This run uses the IHP SG13G2 PDK with a modified .lib file. The gates' delay, capacitance and power values were changed, so the results differ from those of the original IHP SG13G2. The other PDK files (.lef, .gds, wire RC) are unchanged.

## src/rtl/arb_pkg.sv

```systemverilog
`timescale 1ns/1ps
`default_nettype none
// ============================================================================
// Module  : arb_pkg
// Brief   : Shared types and round-robin pick helpers for rr_arbiter8.
// Revision: 1.0  initial release
// ============================================================================
package arb_pkg;

   localparam int N_REQ = 8;
   localparam int ID_W  = 3;

   typedef enum logic {
      IDLE  = 1'b0,
      GRANT = 1'b1
   } arb_state_t;

   // Downward scan so the entry closest to ptr is written last and wins.
   function automatic logic [N_REQ-1:0] rr_pick(input logic [N_REQ-1:0] req,
                                                input logic [ID_W-1:0]  ptr);
      logic [N_REQ-1:0] win;
      logic [ID_W-1:0]  idx;
      win = '0;
      for (int i = N_REQ - 1; i >= 0; i--) begin
         idx = ptr + ID_W'(i);
         if (req[idx]) begin
            win      = '0;
            win[idx] = 1'b1;
         end
      end
      return win;
   endfunction

   function automatic logic [ID_W-1:0] onehot_to_id(input logic [N_REQ-1:0] oh);
      logic [ID_W-1:0] id;
      id = '0;
      for (int i = 0; i < N_REQ; i++) begin
         if (oh[i]) id = id | ID_W'(i);
      end
      return id;
   endfunction

endpackage
`default_nettype wire

```

## src/rtl/rr_arbiter8_or8.sv

```systemverilog
`timescale 1ns/1ps
`default_nettype none
// ============================================================================
// Module  : MyOr8way
// Brief   : Any-request detect across the eight request lines.
// Revision: 1.0  initial release
// ============================================================================
module MyOr8way (
   input  logic [7:0] req,
   output logic       any
);

   assign any = |req;

endmodule
`default_nettype wire

```

## src/rtl/rr_arbiter8.sv

```systemverilog
`timescale 1ns/1ps
`default_nettype none
// ============================================================================
// Module  : rr_arbiter8
// Brief   : 8-way round-robin arbiter with registered one-hot grant held
//           until the owner releases. Optional hold timeout via ARB_TIMEOUT_EN.
// Revision: 1.0  initial release
// ============================================================================
module rr_arbiter8
   import arb_pkg::*;
#(
   parameter int MAX_HOLD = 16
) (
   input  logic       CLK,
   input  logic       RST_N,
   input  logic [7:0] REQ,
   output logic [7:0] GNT,
   output logic       GNT_VLD,
   output logic [2:0] GNT_ID,
   output logic       TMO
);

   // Marker only: a MAX_HOLD outside 2..65535 is not a supported build.
   if (MAX_HOLD < 2 || MAX_HOLD > 65535) begin : g_max_hold_illegal
   end

   arb_state_t        state_q, state_d;
   logic [ID_W-1:0]   ptr_q, ptr_d;
   logic [N_REQ-1:0]  gnt_q, gnt_d;
   logic [ID_W-1:0]   gnt_id_q, gnt_id_d;
   logic              gnt_vld_q, gnt_vld_d;

   logic              any;
   logic [ID_W-1:0]   ptr_next;
   logic [ID_W-1:0]   pick_base;
   logic [N_REQ-1:0]  pick;
   logic              load;
   logic              drop;

`ifdef ARB_TIMEOUT_EN
   localparam logic [15:0] HOLD_LAST = 16'(MAX_HOLD - 1);
   logic [15:0]       cnt_q, cnt_d;
   logic              tmo_q, tmo_d;
`endif

   MyOr8way u_any (
      .req (REQ),
      .any (any)
   );

   // In GRANT the owner sits last in the scan, so a revoke never re-picks it.
   assign ptr_next  = gnt_id_q + 3'd1;
   assign pick_base = (state_q == IDLE) ? ptr_q : ptr_next;
   assign pick      = rr_pick(REQ, pick_base);

   always_comb begin
      state_d   = state_q;
      ptr_d     = ptr_q;
      gnt_d     = gnt_q;
      gnt_id_d  = gnt_id_q;
      gnt_vld_d = gnt_vld_q;
      load      = 1'b0;
      drop      = 1'b0;
`ifdef ARB_TIMEOUT_EN
      cnt_d     = cnt_q;
      tmo_d     = 1'b0;
`endif
      case (state_q)
         IDLE: begin
            load = any;
         end
         GRANT: begin
            if (!REQ[gnt_id_q]) begin
               ptr_d = ptr_next;
               load  = |pick;
               drop  = ~(|pick);
            end
`ifdef ARB_TIMEOUT_EN
            else if (cnt_q == HOLD_LAST) begin
               cnt_d = '0;
               if (|(REQ & ~gnt_q)) begin
                  ptr_d = ptr_next;
                  load  = 1'b1;
                  tmo_d = 1'b1;
               end
            end else begin
               cnt_d = cnt_q + 16'd1;
            end
`endif
         end
         default: begin
            drop = 1'b1;
         end
      endcase

      if (load) begin
         state_d   = GRANT;
         gnt_d     = pick;
         gnt_id_d  = onehot_to_id(pick);
         gnt_vld_d = 1'b1;
`ifdef ARB_TIMEOUT_EN
         cnt_d     = '0;
`endif
      end else if (drop) begin
         state_d   = IDLE;
         gnt_d     = '0;
         gnt_id_d  = '0;
         gnt_vld_d = 1'b0;
`ifdef ARB_TIMEOUT_EN
         cnt_d     = '0;
`endif
      end
   end

   always_ff @(posedge CLK or negedge RST_N) begin
      if (!RST_N) begin
         state_q   <= IDLE;
         ptr_q     <= '0;
         gnt_q     <= '0;
         gnt_id_q  <= '0;
         gnt_vld_q <= 1'b0;
`ifdef ARB_TIMEOUT_EN
         cnt_q     <= '0;
         tmo_q     <= 1'b0;
`endif
      end else begin
         state_q   <= state_d;
         ptr_q     <= ptr_d;
         gnt_q     <= gnt_d;
         gnt_id_q  <= gnt_id_d;
         gnt_vld_q <= gnt_vld_d;
`ifdef ARB_TIMEOUT_EN
         cnt_q     <= cnt_d;
         tmo_q     <= tmo_d;
`endif
      end
   end

   assign GNT     = gnt_q;
   assign GNT_VLD = gnt_vld_q;
   assign GNT_ID  = gnt_id_q;
`ifdef ARB_TIMEOUT_EN
   assign TMO     = tmo_q;
`else
   assign TMO     = 1'b0;
`endif

endmodule
`default_nettype wire

```

## config.mk

```make
export PLATFORM = ihp-sg13g2
export DESIGN_NAME = rr_arbiter8
export DESIGN_NICKNAME = d
export VERILOG_FILES = /design/src/rtl/arb_pkg.sv /design/src/rtl/rr_arbiter8_or8.sv /design/src/rtl/rr_arbiter8.sv
export SDC_FILE = /design/constraint.sdc
export NUM_CORES = 1
export LEC_CHECK = 0
export BUFFER_PORTS_ARGS = -buffer_cell sg13g2_buf_2
export CORE_ASPECT_RATIO = 2
export CORE_UTILIZATION = 50
export CTS_CLUSTER_SIZE = 7
export DETAILED_ROUTE_END_ITERATION = 12
export HOLD_SLACK_MARGIN = 0.12
export LIB_FILES = /design/modified/sg13g2_stdcell_typ_1p20V_25C.lib
export PLACE_DENSITY = 0.69
export SYNTH_ARGS = -nofsm -noshare
export SYNTH_HDL_FRONTEND = slang
export SYNTH_SLANG_ARGS = --single-unit
```

## constraint.sdc

```tcl
create_clock -name CLK -period 8.9 [get_ports CLK]
set_input_delay 1.78 -clock CLK [delete_from_list [all_inputs] [get_ports CLK]]
set_output_delay 1.78 -clock CLK [all_outputs]
set_load 0.02 [all_outputs]
```

## ihp-sg13g2_excerpts/config.mk

```make
# Excerpt of ihp-sg13g2/config.mk
# The design's config.mk overrides what is set with ?=.
export DONT_USE_CELLS += \
sg13g2_lgcp_1 \
sg13g2_sighold \
sg13g2_slgcp_1 \
sg13g2_dfrbp_2
export MIN_ROUTING_LAYER    ?= Metal2
export MAX_ROUTING_LAYER    ?= Metal5
```

## ihp-sg13g2_excerpts/tech.lef

```lef
# Excerpt of ihp-sg13g2/lef/sg13g2_tech.lef
LAYER Metal2
  TYPE ROUTING ;
  DIRECTION VERTICAL ;
  PITCH 0.48 ;
  WIDTH 0.20 ;
END Metal2
LAYER Metal3
  TYPE ROUTING ;
  DIRECTION HORIZONTAL ;
  PITCH 0.42 ;
  WIDTH 0.20 ;
END Metal3
LAYER Metal4
  TYPE ROUTING ;
  DIRECTION VERTICAL ;
  PITCH 0.48 ;
  WIDTH 0.20 ;
END Metal4
LAYER Metal5
  TYPE ROUTING ;
  DIRECTION HORIZONTAL ;
  PITCH 0.42 ;
  WIDTH 0.20 ;
END Metal5
# Excerpt of ihp-sg13g2/lef/sg13g2_stdcell.lef
SITE CoreSite
  CLASS CORE ;
  SIZE 0.48 BY 3.78 ;
END CoreSite
```

## ihp-sg13g2_excerpts/setRC.tcl

```tcl
# Excerpt of ihp-sg13g2/setRC.tcl
# kohm/um and pF/um, for estimates until the routed wires are extracted.
set_layer_rc -layer Metal2 -resistance 2.53519E-03 -capacitance 1.69121E-04
set_layer_rc -layer Metal3 -resistance 1.54329E-03 -capacitance 1.82832E-04
set_layer_rc -layer Metal4 -resistance 6.31424E-04 -capacitance 1.66454E-04
set_layer_rc -layer Metal5 -resistance 6.84051E-04 -capacitance 8.57431E-05
set_wire_rc -signal -resistance 2.07259E-03 -capacitance 1.73072E-04
set_wire_rc -clock -resistance 2.48603E-03 -capacitance 1.44812E-04
```

## ihp-sg13g2_excerpts/modified/cells.lib

```liberty
/* modified .lib (not the original values) */
/* Excerpt of the modified library that the flow read. It holds, for a selection of cell families,
   the type with the most instances after synthesis of the first run. Some cells of the worst setup
   path after layout of the first run are included. Delay tables are given for some arcs of that
   path, cut to the rows and columns near its slews and loads. Of an arc's conditions, only those
   that set its delay on the path are kept. The other tables are samples, cut to their first index
   points. Everything else is left out. */
/* /design/modified/sg13g2_stdcell_typ_1p20V_25C.lib (modified) */
library (sg13g2_stdcell_typ_1p20V_25C) {
  delay_model : table_lookup;
  capacitive_load_unit (1,pf);
  leakage_power_unit : "1pW";
  time_unit : "1ns";
  voltage_unit : "1V";
  nom_voltage : 1.2;
  power_lut_template (POWER_7x7ds1) {
    variable_1 : input_transition_time;
    variable_2 : total_output_net_capacitance;
  }
  lu_table_template (TIMING_DELAY_7x7ds1) {
    variable_1 : input_net_transition;
    variable_2 : total_output_net_capacitance;
  }
  power_lut_template (passive_POWER_7x1ds1) {
    variable_1 : input_transition_time;
  }
  cell (sg13g2_a21o_1) {
    area : 12.7008;
    pin (X) {
      direction : "output";
      function : "((A1*A2)+B1)";
      timing () {
        related_pin : "B1";
        timing_sense : positive_unate;
        timing_type : combinational;
        when : "(A1 * !A2)";
        cell_rise (TIMING_DELAY_7x7ds1) {
          index_1 ("0.0966, 0.174");
          index_2 ("0.001, 0.0234");
          values ( \
            "0.106077, 0.188852", \
            "0.132004, 0.217626" \
          );
        }
      }
    }
    pin (A1) {
      direction : "input";
      capacitance : 0.00230994;
    }
    pin (A2) {
      direction : "input";
      capacitance : 0.00238624;
    }
    pin (B1) {
      direction : "input";
      capacitance : 0.00223689;
    }
  }
  cell (sg13g2_a21oi_1) {
    area : 9.072;
    cell_leakage_power : 69.831;
    pin (Y) {
      direction : "output";
      function : "!((A1*A2)+B1)";
    }
    pin (A1) {
      direction : "input";
      capacitance : 0.00256183;
    }
    pin (A2) {
      direction : "input";
      capacitance : 0.00259207;
    }
    pin (B1) {
      direction : "input";
      capacitance : 0.00244655;
    }
  }
  cell (sg13g2_and2_1) {
    area : 9.072;
    cell_leakage_power : 108.712;
    pin (X) {
      direction : "output";
      function : "(A*B)";
    }
    pin (A) {
      direction : "input";
      capacitance : 0.00269511;
    }
    pin (B) {
      direction : "input";
      capacitance : 0.00268829;
    }
  }
  cell (sg13g2_and4_1) {
    area : 14.5152;
    pin (X) {
      direction : "output";
      function : "(A*B*C*D)";
      timing () {
        related_pin : "B";
        timing_sense : positive_unate;
        timing_type : combinational;
        cell_rise (TIMING_DELAY_7x7ds1) {
          index_1 ("0.174, 0.3294");
          index_2 ("0.001, 0.0234");
          values ( \
            "0.346675, 0.509798", \
            "0.416807, 0.585596" \
          );
        }
      }
    }
    pin (A) {
      direction : "input";
      capacitance : 0.00251196;
    }
    pin (B) {
      direction : "input";
      capacitance : 0.00264554;
    }
    pin (C) {
      direction : "input";
      capacitance : 0.00264066;
    }
    pin (D) {
      direction : "input";
      capacitance : 0.0026491;
    }
  }
  cell (sg13g2_buf_1) {
    area : 7.2576;
    pin (X) {
      direction : "output";
      function : "A";
      timing () {
        related_pin : "A";
        timing_sense : positive_unate;
        timing_type : combinational;
        cell_rise (TIMING_DELAY_7x7ds1) {
          index_1 ("0.0966, 0.174");
          index_2 ("0.001, 0.0234, 0.039");
          values ( \
            "0.139397, 0.250703, 0.32403", \
            "0.174364, 0.286909, 0.360096" \
          );
        }
      }
    }
    pin (A) {
      direction : "input";
      capacitance : 0.00194652;
    }
  }
  cell (sg13g2_buf_8) {
    area : 23.5872;
    cell_leakage_power : 422.541;
    pin (X) {
      direction : "output";
      function : "A";
      internal_power () {
        related_pin : "A";
        rise_power (POWER_7x7ds1) {
          index_1 ("0.0186, 0.0966, 0.174");
          index_2 ("0.001, 0.1872, 0.312");
          values ( \
            "0.0380132, 0.0423607, 0.0425806", \
            "0.0372644, 0.0402727, 0.0413129", \
            "0.0377323, 0.0396431, 0.0398806" \
          );
        }
      }
    }
    pin (A) {
      direction : "input";
      capacitance : 0.00736657;
    }
  }
  cell (sg13g2_dfrbpq_1) {
    area : 48.9888;
    cell_leakage_power : 663.671;
    pin (Q) {
      direction : "output";
      function : "IQ";
      timing () {
        related_pin : "CLK";
        timing_sense : non_unate;
        timing_type : rising_edge;
        cell_rise (TIMING_DELAY_7x7ds1) {
          index_1 ("0.0186, 0.0966, 0.174");
          index_2 ("0.001, 0.0234, 0.039");
          values ( \
            "0.209458, 0.296885, 0.354928", \
            "0.259803, 0.348001, 0.4062", \
            "0.2942, 0.382235, 0.440419" \
          );
        }
      }
    }
    pin (CLK) {
      direction : "input";
      capacitance : 0.00265889;
      internal_power () {
        rise_power (passive_POWER_7x1ds1) {
          index_1 ("0.0186, 0.0966, 0.174");
          values ( \
            "0.0121515, 0.0117266, 0.0117556" \
          );
        }
      }
    }
    pin (D) {
      direction : "input";
      capacitance : 0.00136284;
    }
    pin (RESET_B) {
      direction : "input";
      capacitance : 0.00488319;
    }
    ff (IQ,IQN) {
      clear : "RESET_B'";
      clocked_on : "CLK";
      next_state : "D";
    }
  }
  cell (sg13g2_inv_1) {
    area : 5.4432;
    cell_leakage_power : 77.4939;
    pin (Y) {
      direction : "output";
      function : "!(A)";
      timing () {
        related_pin : "A";
        timing_sense : negative_unate;
        timing_type : combinational;
        cell_rise (TIMING_DELAY_7x7ds1) {
          index_1 ("0.0186, 0.0966");
          index_2 ("0.001, 0.0234");
          values ( \
            "0.0302301, 0.124798", \
            "0.0585551, 0.187247" \
          );
        }
      }
    }
    pin (A) {
      direction : "input";
      capacitance : 0.00286745;
    }
  }
  cell (sg13g2_mux4_1) {
    area : 38.1024;
    cell_leakage_power : 506.823;
    pin (X) {
      direction : "output";
      function : "(A0*(!S0*!S1))+(A1*(S0*!S1))+(A2*(!S0*S1))+(A3*(S0*S1))";
      timing () {
        related_pin : "A3";
        timing_sense : positive_unate;
        timing_type : combinational;
        cell_rise (TIMING_DELAY_7x7ds1) {
          index_1 ("0.0966, 0.174, 0.3294");
          index_2 ("0.001, 0.0234");
          values ( \
            "0.271445, 0.397148", \
            "0.316125, 0.443221", \
            "0.387223, 0.518667" \
          );
        }
      }
      internal_power () {
        related_pin : "S1";
        rise_power (POWER_7x7ds1) {
          index_1 ("0.0186, 0.0966");
          index_2 ("0.001, 0.0234, 0.039");
          values ( \
            "0.00646973, 0.00673003, 0.00676979", \
            "0.00672499, 0.00704027, 0.00706098" \
          );
        }
      }
    }
    pin (A0) {
      direction : "input";
      capacitance : 0.00255981;
    }
    pin (A1) {
      direction : "input";
      capacitance : 0.00253896;
    }
    pin (A2) {
      direction : "input";
      capacitance : 0.00255857;
    }
    pin (A3) {
      direction : "input";
      capacitance : 0.00261539;
    }
    pin (S0) {
      direction : "input";
      capacitance : 0.00758888;
    }
    pin (S1) {
      direction : "input";
      capacitance : 0.00461661;
    }
  }
  cell (sg13g2_nand2_1) {
    area : 7.2576;
    cell_leakage_power : 78.8082;
    pin (Y) {
      direction : "output";
      function : "!(A*B)";
    }
    pin (A) {
      direction : "input";
      capacitance : 0.0023376;
    }
    pin (B) {
      direction : "input";
      capacitance : 0.00241228;
    }
  }
  cell (sg13g2_nand4_1) {
    area : 10.8864;
    pin (Y) {
      direction : "output";
      function : "!(A*B*C*D)";
      timing () {
        related_pin : "C";
        timing_sense : negative_unate;
        timing_type : combinational;
        cell_fall (TIMING_DELAY_7x7ds1) {
          index_1 ("0.0186, 0.0966, 0.174");
          index_2 ("0.001, 0.0234, 0.039");
          values ( \
            "0.133039, 0.431952, 0.637763", \
            "0.176131, 0.482331, 0.688844", \
            "0.206242, 0.526126, 0.733804" \
          );
        }
      }
    }
    pin (A) {
      direction : "input";
      capacitance : 0.00232553;
    }
    pin (B) {
      direction : "input";
      capacitance : 0.00243838;
    }
    pin (C) {
      direction : "input";
      capacitance : 0.00245355;
    }
    pin (D) {
      direction : "input";
      capacitance : 0.00242947;
    }
  }
  cell (sg13g2_nor2_1) {
    area : 7.2576;
    cell_leakage_power : 94.5328;
    pin (Y) {
      direction : "output";
      function : "!(A+B)";
      timing () {
        related_pin : "A";
        timing_sense : negative_unate;
        timing_type : combinational;
        cell_rise (TIMING_DELAY_7x7ds1) {
          index_1 ("0.0186, 0.0966, 0.174");
          index_2 ("0.001, 0.0234, 0.039");
          values ( \
            "0.0759257, 0.31298, 0.47548", \
            "0.118755, 0.369312, 0.532359", \
            "0.142027, 0.418465, 0.583591" \
          );
        }
      }
    }
    pin (A) {
      direction : "input";
      capacitance : 0.00258458;
    }
    pin (B) {
      direction : "input";
      capacitance : 0.0024812;
    }
  }
  cell (sg13g2_o21ai_1) {
    area : 9.072;
    cell_leakage_power : 153.234;
    pin (Y) {
      direction : "output";
      function : "!((A1+A2)*B1)";
      timing () {
        related_pin : "B1";
        timing_sense : negative_unate;
        timing_type : combinational;
        when : "(!A1 * A2)";
        cell_rise (TIMING_DELAY_7x7ds1) {
          index_1 ("0.0966, 0.174");
          index_2 ("0.001, 0.0234");
          values ( \
            "0.0869861, 0.256225", \
            "0.108771, 0.319203" \
          );
        }
      }
    }
    pin (A1) {
      direction : "input";
      capacitance : 0.00262981;
    }
    pin (A2) {
      direction : "input";
      capacitance : 0.00260567;
    }
    pin (B1) {
      direction : "input";
      capacitance : 0.00250351;
    }
  }
  cell (sg13g2_or2_1) {
    area : 9.072;
    cell_leakage_power : 94.2139;
    pin (X) {
      direction : "output";
      function : "(A+B)";
      timing () {
        related_pin : "A";
        timing_sense : positive_unate;
        timing_type : combinational;
        cell_rise (TIMING_DELAY_7x7ds1) {
          index_1 ("0.0186, 0.0966, 0.174");
          index_2 ("0.001, 0.0234, 0.039");
          values ( \
            "0.0952597, 0.206756, 0.280158", \
            "0.158066, 0.270447, 0.343939", \
            "0.19857, 0.31242, 0.385842" \
          );
        }
      }
    }
    pin (A) {
      direction : "input";
      capacitance : 0.00246875;
    }
    pin (B) {
      direction : "input";
      capacitance : 0.00229712;
    }
  }
  cell (sg13g2_tielo) {
    area : 7.2576;
    cell_leakage_power : 36.4442;
    pin (L_LO) {
      direction : "output";
      function : "0";
    }
  }
  cell (sg13g2_xor2_1) {
    area : 14.5152;
    cell_leakage_power : 129.372;
    pin (X) {
      direction : "output";
      function : "(A^B)";
      timing () {
        related_pin : "A";
        timing_sense : non_unate;
        timing_type : combinational;
        cell_rise (TIMING_DELAY_7x7ds1) {
          index_1 ("0.0186, 0.0966");
          index_2 ("0.001, 0.0234");
          values ( \
            "0.0610752, 0.198294", \
            "0.0908332, 0.232718" \
          );
        }
      }
    }
    pin (A) {
      direction : "input";
      capacitance : 0.00476857;
    }
    pin (B) {
      direction : "input";
      capacitance : 0.00426256;
    }
  }
}
```

Results with the modified .lib:
Use of the excerpt's cells after synthesis of the first run
{"cell_type": "nand2_1", "count": 44, "area_um2": 319.3}
{"cell_type": "o21ai_1", "count": 31, "area_um2": 281.2}
{"cell_type": "a21oi_1", "count": 28, "area_um2": 254.0}
{"cell_type": "mux4_1", "count": 21, "area_um2": 800.2}
{"cell_type": "inv_1", "count": 20, "area_um2": 108.9}
{"cell_type": "buf_8", "count": 19, "area_um2": 448.2}
{"cell_type": "nor2_1", "count": 18, "area_um2": 130.6}
{"cell_type": "buf_1", "count": 16, "area_um2": 116.1}
{"cell_type": "dfrbpq_1", "count": 15, "area_um2": 734.8}
{"cell_type": "a21o_1", "count": 15, "area_um2": 190.5}
{"cell_type": "and2_1", "count": 14, "area_um2": 127.0}
{"cell_type": "nand4_1", "count": 7, "area_um2": 76.2}
{"cell_type": "or2_1", "count": 5, "area_um2": 45.4}
{"cell_type": "and4_1", "count": 4, "area_um2": 58.1}
{"cell_type": "xor2_1", "count": 2, "area_um2": 29.0}
{"cell_type": "tielo", "count": 1, "area_um2": 7.3}
{"cell_type": "other types (22)", "count": 138, "area_um2": 1765.0}
{"cell_type": "total", "count": 398, "area_um2": 5491.7}

Worst setup path after layout of the first run, arc by arc
Loads are pin plus wire capacitance. Wire resistance can move a delay away from a plain table lookup.
{"block": "layout_path_start", "kind": "input-to-reg", "port_arrival_ns": 1.7800}
{"cell_type": "buf_2", "arc": "A->X", "edge_in_out": "fall->fall", "input_wire_delay_ns": 0.0000, "input_slew_ns": 0.0001, "load_cap_pF": 0.0348, "arc_delay_ns": 0.1636}
{"cell_type": "buf_1", "arc": "A->X", "edge_in_out": "fall->fall", "input_wire_delay_ns": 0.0003, "input_slew_ns": 0.1089, "load_cap_pF": 0.0312, "arc_delay_ns": 0.2730}
{"cell_type": "o21ai_1", "arc": "B1->Y", "edge_in_out": "fall->rise", "input_wire_delay_ns": 0.0008, "input_slew_ns": 0.1724, "load_cap_pF": 0.0116, "arc_delay_ns": 0.2078}
{"cell_type": "and2_1", "arc": "B->X", "edge_in_out": "rise->rise", "input_wire_delay_ns": 0.0001, "input_slew_ns": 0.3036, "load_cap_pF": 0.0166, "arc_delay_ns": 0.3821}
{"cell_type": "mux4_1", "arc": "A3->X", "edge_in_out": "rise->rise", "input_wire_delay_ns": 0.0002, "input_slew_ns": 0.1574, "load_cap_pF": 0.0170, "arc_delay_ns": 0.3971}
{"cell_type": "buf_1", "arc": "A->X", "edge_in_out": "rise->rise", "input_wire_delay_ns": 0.0001, "input_slew_ns": 0.1469, "load_cap_pF": 0.0336, "arc_delay_ns": 0.3215}
{"cell_type": "and4_1", "arc": "B->X", "edge_in_out": "rise->rise", "input_wire_delay_ns": 0.0006, "input_slew_ns": 0.2398, "load_cap_pF": 0.0037, "arc_delay_ns": 0.3964}
{"cell_type": "nand4_1", "arc": "C->Y", "edge_in_out": "rise->fall", "input_wire_delay_ns": 0.0000, "input_slew_ns": 0.0893, "load_cap_pF": 0.0081, "arc_delay_ns": 0.2688}
{"cell_type": "and2_1", "arc": "B->X", "edge_in_out": "fall->fall", "input_wire_delay_ns": 0.0001, "input_slew_ns": 0.2553, "load_cap_pF": 0.0067, "arc_delay_ns": 0.2953}
{"cell_type": "nand4_1", "arc": "D->Y", "edge_in_out": "fall->rise", "input_wire_delay_ns": 0.0000, "input_slew_ns": 0.0716, "load_cap_pF": 0.0036, "arc_delay_ns": 0.1098}
{"cell_type": "a21o_1", "arc": "B1->X", "edge_in_out": "rise->rise", "input_wire_delay_ns": 0.0000, "input_slew_ns": 0.1288, "load_cap_pF": 0.0027, "arc_delay_ns": 0.1231}
{"block": "layout_capture", "t_arrival_ns": 4.7209, "required_ns": 8.9823, "path_slack_ns": 4.2614}

Results with the modified .lib:
==> impl_metrics.csv, run 1 <==
group,metric,value,unit
logic_synthesis,synth-simple-area-share,26.6,%
worst_setup_path,r2r-start,"GNT_ID[0]",
clock_network,insertion_delay,0.24,ns
worst_setup_path,cp.required,8.98,ns
worst_hold_path,min_from,"GNT[1]",
timing,rsz0062_at_grt,"false",
clock_network,cts_buffer_depth,2,
grt,antenna_found_initial,0,
logic_synthesis,synth_area_leaders,"mux4_1 (15%), dfrbpq_1 (13%), buf_8 (8.2%)",
logic_synthesis,yosys_warnings,1,
routing,dr_total_vias,3266,
worst_setup_path,path_class,"input port to flip-flop",
logic_synthesis,synth.distinct_cells,38,
timing,fmax,0.216,GHz
routing,highest_layer,"Metal4",
timing,setup_viol,0,
grt,grt_use_total,9.61,%
logic_synthesis,synth_comb_area_leader,"simple AND/OR/NAND/NOR gates",
floorplanning,fp.dieW,109,um
clock_network,clk_pin_slew_worst_paths,0.04,ns
place,io_buffer_count,21,
routing,metal2_length,6.72,mm
floorplanning,rows,38,
logic_synthesis,yosysTopAreaCellShare,14.6,%
timing,drv_fanout,0,
finish,antennaDiodeCount,0,
logic_synthesis,synth_compound_gate_area_share,21.1,%
clock_network,h-tree-depth,2,
timing,maxSlewHeadroom,70.6,%
worst_hold_path,hold_class,"flip-flop to flip-flop",
clock_network,cts_buffers,5,
place,dp_hpwl,11.8,mm
routing,wl_metal4,2.71,mm
routing,routed_wl,13.9,mm
finish,drive_above_1_share,9.60,%
floorplanning,n_tap_cell,0,
logic_synthesis,yosysTopAreaCell,"mux4_1",
floorplanning,dieArea,20000,sq um
clock_network,clock_sinks,15,
routing,route.detailed.drc,0,
timing,fin_skew,0.00285,ns
grt,grt_pass1_wl,21.2,mm
grt,grt_pass1_vias,2965,
grt,grt_max_degree,9,
worst_setup_path,arrival,4.72,ns
place,post-place-cells,390,
worst_setup_path,cp-start-kind,"input port",
logic_synthesis,synth.mux.area_fraction,19.9,%
place,globalplace.congestion,0.584,
grt,overflow,0,
finish,fin_nets,407,
clock_network,cts_root_buf,"buf_8",
logic_synthesis,synth_area,5490,sq um
logic_synthesis,synth-seq-cells,15,
logic_synthesis,synth.avg_cell_area,13.8,sq um
timing,min_period_over_period,52.1,%
timing,worst_pin_slew,0.738,ns
routing,via_per_inst,8.25,
routing,wl_per_cell,35.0,um
floorplanning,top_level_ports,23,
logic_synthesis,syn-instance-count,398,
clock_network,tritoncts,"done",
floorplanning,coreArea,10500,sq um
timing,holdWs,0.406,ns
worst_setup_path,crit_path_end_kind,"flip-flop",
finish,fill_cells,688,
floorplanning,start_util,52.1,%
timing,maxSlewViolCount,0,
clock_network,cts_setup_buffers,0,
timing,period_needed,4.64,ns
routing,detail-route-antenna-nets,0,
finish,final_cell_count_no_fill,396,
finish,syn2layout_area_growth,-7.07,%
timing,hold_violations,0,
worst_setup_path,critPathMaxFanout,8,
clock_network,cts-resized-gates,0,
worst_setup_path,startpoint,"REQ[2]",
routing,wl_metal3,4.42,mm
finish,post-route-util,48.4,%
floorplanning,die_h,183,um
run_status,status,"finished, final reports clean",
timing,setup_tns,0,ns
logic_synthesis,syn_nets,408,
flow_run,maxCapViolCount,0,
logic_synthesis,synth_xor_area_share,0.793,%
routing,drt-pass1-iter-count,5,
routing,first_iter_violations,507,
logic_synthesis,seq_area_frac_synth,13.4,%
clock_network,hold_buffers,0,
-- through the flow --
| stage | area (sq um) | setup WS [ns] |
|---|---|---|
| after floorplan | 5490 | 4.83 |
| after global placement | 4980 | 4.23 |
| after detailed placement | 4980 | 4.10 |
| after CTS | 5100 | 4.35 |
| after global routing | 5100 | 4.06 |
| final | 5100 | 4.26 |
-- state kept, by name, indices dropped and copies added, names as in the netlist --
signal / cells
GNT: 8
state_q: 1
GNT_ID: 3
ptr_q: 3
-- placed cells by master (no fill, tap or decap), drive strengths merged, types with 2 or more instances in the layout --
master  instances
and4            4
and2           16
nor3           12
a221oi         21
or2             6
nor4            7
xor2            2
nor2b           9
a21oi          28
and3            3
mux4           21
o21ai          31
nand3          19
nor2           20
a21o           15
nand3b          2
nand2b         10
dfrbpq         15
a22oi          12
buf            51
nand4           7
mux2           16
nand2          45
inv            21
-- final timing paths --
path	endpoint	slack [ns]	depth (start not counted)
hold / removal	GNT[1]	0.41	1
min in group asynchronous	GNT_ID[1]	1.93	1
hold reg to reg	GNT[1]	0.41	1
setup / recovery	GNT_ID[0]	4.26	11
max in group asynchronous	GNT[4]	6.45	2
setup reg to reg	GNT_ID[0]	4.82	12
-- worst max-delay path, cell delays in order --
cell     delay, ns
buf_2         0.16
buf_1         0.27
o21ai_1       0.21
and2_1        0.38
mux4_1        0.40
buf_1         0.32
and4_1        0.40
nand4_1       0.27
and2_1        0.30
nand4_1       0.11
a21o_1        0.12
-- area by class of cell --
| type | count | area (sq um) | area share, % |
|---|---|---|---|
| clock buffer | 5 | 118 | 2.31 |
| tie | 1 | 7.26 | 0.142 |
| inverter | 20 | 109 | 2.13 |
| multi-input combinational | 308 | 3760 | 73.6 |
| timing repair buffer | 46 | 372 | 7.29 |
| clock inverter | 1 | 5.44 | 0.107 |
| sequential | 15 | 735 | 14.4 |
-- kinds of logic (layout without fill, tap and decap cells) --
logic type | count (synthesis) | count (layout)
xor+xnor | 3 | 3
other cells | 1 | 1
flops | 15 | 15
simple gates | 161 | 161
buf+inv | 74 | 72
mux | 37 | 37
compound gates | 107 | 107
-- cell usage after synthesis (all sizes together) --
library cell / number
buf: 54
nand2: 45
o21ai: 31
a21oi: 28
a221oi: 21
mux4: 21
inv: 20
nor2: 20
nand3: 19
and2: 16
mux2: 16
a21o: 15
dfrbpq: 15
a22oi: 12
nor3: 12
nand2b: 10
nor2b: 9
nand4: 7
nor4: 7
or2: 6
and4: 4
and3: 3
nand3b: 2
xor2: 2
or3: 1
tielo: 1
xnor2: 1
-- routing by layer --
metal   vias up  GRT usage (%)
Metal1     1471              -
Metal2     1497           28.9
Metal3      298           9.56
Metal4        0           3.23
Metal5        -              0
Power of run 1 is left out: the tool's default activity adds up to more than one toggle a clock period on the data nets, which glitch-free logic cannot reach.
==> run 2, diff against run 1 <==
- clock period: 8.9 -> 4.49 ns (I/O delays scaled with it)
Results with the modified .lib:
==> impl_metrics.csv, run 2 (same netlist as run 1, synthesis figures left out) <==
group,metric,value,unit
run_status,status,"finished, final reports clean",
timing,fmax,0.254,GHz
timing,setup_tns,0,ns
grt,grt_max_degree,9,
timing,holdWs,0.406,ns
clock_network,cts_buffer_depth,2,
clock_network,tritoncts,"done",
worst_setup_path,cp_cell_sequence,"buf_1 > buf_1 > or2_2 > mux2_1 > and2_1 > mux4_1 > buf_1 > and4_1 > and3_1 > a221oi_1 > nor4_2 > a22oi_1",
routing,via_per_inst,8.39,
floorplanning,rows,38,
worst_hold_path,min_from,"GNT[6]",
worst_setup_path,cp-start-kind,"flip-flop",
grt,overflow,0,
timing,rsz0062_at_grt,"false",
finish,final_cell_mix,"nand2_1 (44), o21ai_1 (31), buf_1 (30)",
finish,final_cell_count_no_fill,401,
clock_network,cts_root_buf,"buf_8",
worst_setup_path,cp_common_cell,"buf_1",
place,dp_hpwl,11.6,mm
worst_setup_path,r2r-start,"state_q",
routing,route.detailed.drc,0,
worst_setup_path,max_stage_delay,0.49,ns
worst_setup_path,r2r_slack,0.55,ns
routing,wl_per_cell,34.3,um
routing,routed_wl,13.8,mm
worst_setup_path,reg2regPathDepth,12,
floorplanning,fp.dieW,109,um
grt,antenna_found_initial,0,
timing,setup_viol,0,
timing,hold_violations,0,
routing,first_iter_violations,485,
clock_network,insertion_delay,0.24,ns
worst_setup_path,cpLargestDelayFamily,"simple AND/OR/NAND/NOR gates",
place,post-place-cells,395,
timing,maxSlewViolCount,0,
finish,final_common_cell,"nand2_1",
routing,dr_total_vias,3363,
worst_setup_path,slowest_stage,"mux4_1",
finish,syn2layout_area_growth,-6.41,%
worst_setup_path,crit_path_end_kind,"flip-flop",
worst_hold_path,hold_depth,1,
finish,drive_above_1_share,9.48,%
finish,fin_nets,412,
floorplanning,die_h,183,um
finish,largest_reg_flops,8,
clock_network,hold_buffers,0,
worst_hold_path,hold_class,"flip-flop to flip-flop",
timing,drv_fanout,0,
grt,grt_pass1_vias,3055,
timing,min_period_over_period,87.8,%
clock_network,clock_sinks,15,
floorplanning,top_level_ports,23,
clock_network,clk_pin_slew_worst_paths,0.04,ns
floorplanning,dieArea,20000,sq um
worst_setup_path,critPathMaxFanout,8,
clock_network,cts_setup_buffers,0,
floorplanning,coreArea,10500,sq um
timing,fin_skew,0.00135,ns
routing,detail-route-antenna-nets,0,
clock_network,h-tree-depth,2,
worst_setup_path,path_class,"flip-flop to flip-flop",
clock_network,cts_buffers,5,
timing,maxSlewHeadroom,70.4,%
floorplanning,n_tap_cell,0,
place,io_buffer_count,21,
grt,grt_pass1_wl,21.4,mm
grt,grt_use_total,9.75,%
finish,antennaDiodeCount,0,
timing,worst_pin_slew,0.741,ns
worst_setup_path,r2r-end,"GNT_ID[2]",
floorplanning,start_util,52.1,%
flow_run,maxCapViolCount,0,
routing,drt-pass1-iter-count,5,
worst_setup_path,cp.buffers_inverters,3,
place,globalplace.congestion,0.534,
finish,fill_cells,676,
timing,period_needed,3.94,ns
worst_setup_path,cp.required,4.55,ns
clock_network,cts-resized-gates,0,
worst_setup_path,arrival,4.00,ns
worst_hold_path,hold_end,"GNT[6]",
-- run 2: cell count changes in the layout (fill, tap and decap cells not counted), sizes merged --
cell,delta
buf,+5
-- run 2: metal layers --
metal | GRT usage [%] | routed length [um] | vias to the layer above
Metal2 | 28.5 | 6400 | 1525
Metal3 | 10.2 | 4460 | 351
Metal1 | - | - | 1481
Metal4 | 3.49 | 2900 | 6
Metal5 | 0 | 7 | -
-- run 2: final cells by class --
| cell class | instances | area [sq um] | share of cell area, % |
|---|---|---|---|
| clock buffer | 5 | 118 | 2.29 |
| clock inverter | 1 | 5.44 | 0.106 |
| inverter | 20 | 109 | 2.12 |
| multi-input combinational | 308 | 3760 | 73.1 |
| sequential | 15 | 735 | 14.3 |
| tie | 1 | 7.26 | 0.141 |
| timing repair buffer | 51 | 408 | 7.94 |
-- run 2: how the worst max path moves through the flow --
stage,start,to,slack [ns],cells after the start
finish,state_q,GNT_ID[2],0.55,12
global route,state_q,GNT_ID[2],0.24,12
CTS,state_q,GNT_ID[2],0.64,12
detailed placement,state_q,GNT_ID[2],0.65,12
global placement,REQ[4],GNT_ID[0],0.70,10
floorplan,REQ[0],GNT_ID[2],1.30,10
-- run 2: through the flow --
step | util, % | worst slack [ns] | area (sq um)
3_3_place_gp | 47.6 | 0.703 | 5020
4_1_cts | 48.7 | 0.638 | 5140
6_report | 48.7 | 0.547 | 5140
2_1_floorplan | - | 1.30 | 5490
5_1_grt | 48.7 | 0.242 | 5140
3_5_place_dp | 47.6 | 0.654 | 5020
Power of run 2 is left out for the same reason.
==> run 3, diff against run 2 <==
- PLACE_DENSITY: 0.69 -> 0.72
- clock period: 4.49 -> 3.43 ns (I/O delays scaled with it)
Results with the modified .lib:
==> impl_metrics.csv, run 3 (same netlist as run 1, synthesis figures left out) <==
group,metric,value,unit
run_status,status,"finished, final reports clean",
place,dpl_worst_slack,-0.0844,ns
clock_network,cts_buffers,5,
timing,maxSlewHeadroom,78.8,%
timing,maxSlewViolCount,0,
timing,setup_viol,0,
worst_setup_path,cp-start-kind,"flip-flop",
floorplanning,start_util,52.1,%
grt,metal4_usage,5.54,%
worst_setup_path,arrival,3.44,ns
grt,top_usage_layer,"Metal2",
clock_network,tritoncts,"done",
worst_setup_path,cp.required,3.51,ns
finish,largest_reg_flops,8,
flow_run,maxCapViolCount,0,
routing,route.detailed.drc,0,
worst_setup_path,path_class,"flip-flop to flip-flop",
finish,drive_above_1_share,13.8,%
routing,first_iter_violations,404,
floorplanning,fp.dieW,109,um
routing,dr_total_vias,3520,
place,place_area,5270,sq um
worst_setup_path,crit_end,"GNT_ID[0]",
routing,drt-pass1-iter-count,5,
finish,final_common_cell,"buf_1",
finish,syn2layout_area_growth,1.88,%
grt,grt_pass1_wl,21.7,mm
worst_setup_path,startpoint,"state_q",
grt,grt_max_degree,9,
floorplanning,coreArea,10500,sq um
worst_setup_path,r2r_slack,0.07,ns
timing,min_period_over_period,97.9,%
timing,worst_pin_slew,0.531,ns
place,dp_hpwl,12.3,mm
finish,final_cell_mix,"buf_1 (68), nand2_1 (44), o21ai_1 (31)",
timing,fin_skew,0.00505,ns
grt,overflow,0,
clock_network,cts_buffer_depth,2,
floorplanning,top_level_ports,23,
floorplanning,n_tap_cell,0,
worst_setup_path,crit_path_end_kind,"flip-flop",
clock_network,cts_root_buf,"buf_8",
finish,fill_cells,646,
timing,hold_violations,0,
worst_setup_path,r2r-end,"GNT_ID[0]",
finish,multi_input_area,3810,sq um
place,io_buffer_count,21,
finish,antennaDiodeCount,0,
routing,via_per_inst,7.84,
clock_network,hold_buffers,0,
routing,detail-route-antenna-nets,0,
finish,seq_area,738,sq um
clock_network,h-tree-depth,2,
grt,antenna_found_initial,0,
worst_setup_path,critPathMaxFanout,8,
worst_setup_path,reg2regPathDepth,9,
timing,drv_fanout,0,
timing,fmax,0.298,GHz
grt,grt_use_total,10.1,%
routing,wl_per_cell,32.6,um
grt,grt_pass1_vias,3160,
timing,fin_ws,0.0713,ns
floorplanning,dieArea,20000,sq um
worst_hold_path,min_from,"GNT[6]",
finish,fin_area,5600,sq um
finish,fin_nets,460,
timing,period_needed,3.36,ns
routing,routed_wl,14.6,mm
worst_hold_path,hold_class,"flip-flop to flip-flop",
clock_network,clk_pin_slew_worst_paths,0.04,ns
grt,use_metal3,10.4,%
clock_network,clock_sinks,15,
place,globalplace.congestion,0.609,
clock_network,insertion_delay,0.25,ns
floorplanning,rows,38,
worst_setup_path,r2r-start,"state_q",
floorplanning,die_h,183,um
grt,grt_util_metal2,27.6,%
run 3: repair_timing:
item	CTS	global route
setup endpoints to repair	4	10
setup buffers	0	15
gates resized for setup	1	21
pin swaps	0	10
run 3: stage by stage:
step,hold slack [ns],setup TNS (ns),cells,util [%]
global route,0.431,-0.310,449,53.0
global placement,0.394,-0.0245,428,49.9
CTS,0.413,0,434,51.1
detailed placement,0.398,-0.220,428,49.9
floorplan,0.469,0,398,-
finish,0.407,0,449,53.0
run 3: cell type report:
cell class              instances  share of cell area [%]
multi-input cells             308                    68.1
inverters                      20                    1.98
clock buffers                   5                    2.11
clock inverters                 1                  0.0973
repair buffers                 99                    14.4
tie cells                       1                   0.130
flip-flops and latches         15                    13.2
run 3: worst min-delay path by stage:
stage / end / slack [ns] / depth (start not counted)
after floorplan: GNT[6] / 0.47 / 1
after global placement: GNT[6] / 0.39 / 1
after detailed placement: GNT[6] / 0.40 / 1
after CTS: GNT[6] / 0.41 / 1
after global routing: GNT[6] / 0.43 / 1
final: GNT[6] / 0.41 / 1
run 3: worst max-delay path, cell delays in order, from the launching register on:
cell	delay (ns)
dfrbpq_2	0.30
nor2b_2	0.27
o21ai_1	0.39
and2_2	0.42
mux4_1	0.51
and4_1	0.45
nand4_1	0.30
and2_1	0.30
nand4_1	0.11
a21o_1	0.14
run 3: per-layer routing:
layer / part of all wire (%) / wire, um
Metal2: 46 / 6710
Metal4: 22 / 3190
Metal5: 0.21 / 31
Metal3: 32 / 4700
Power of run 3 is left out for the same reason.
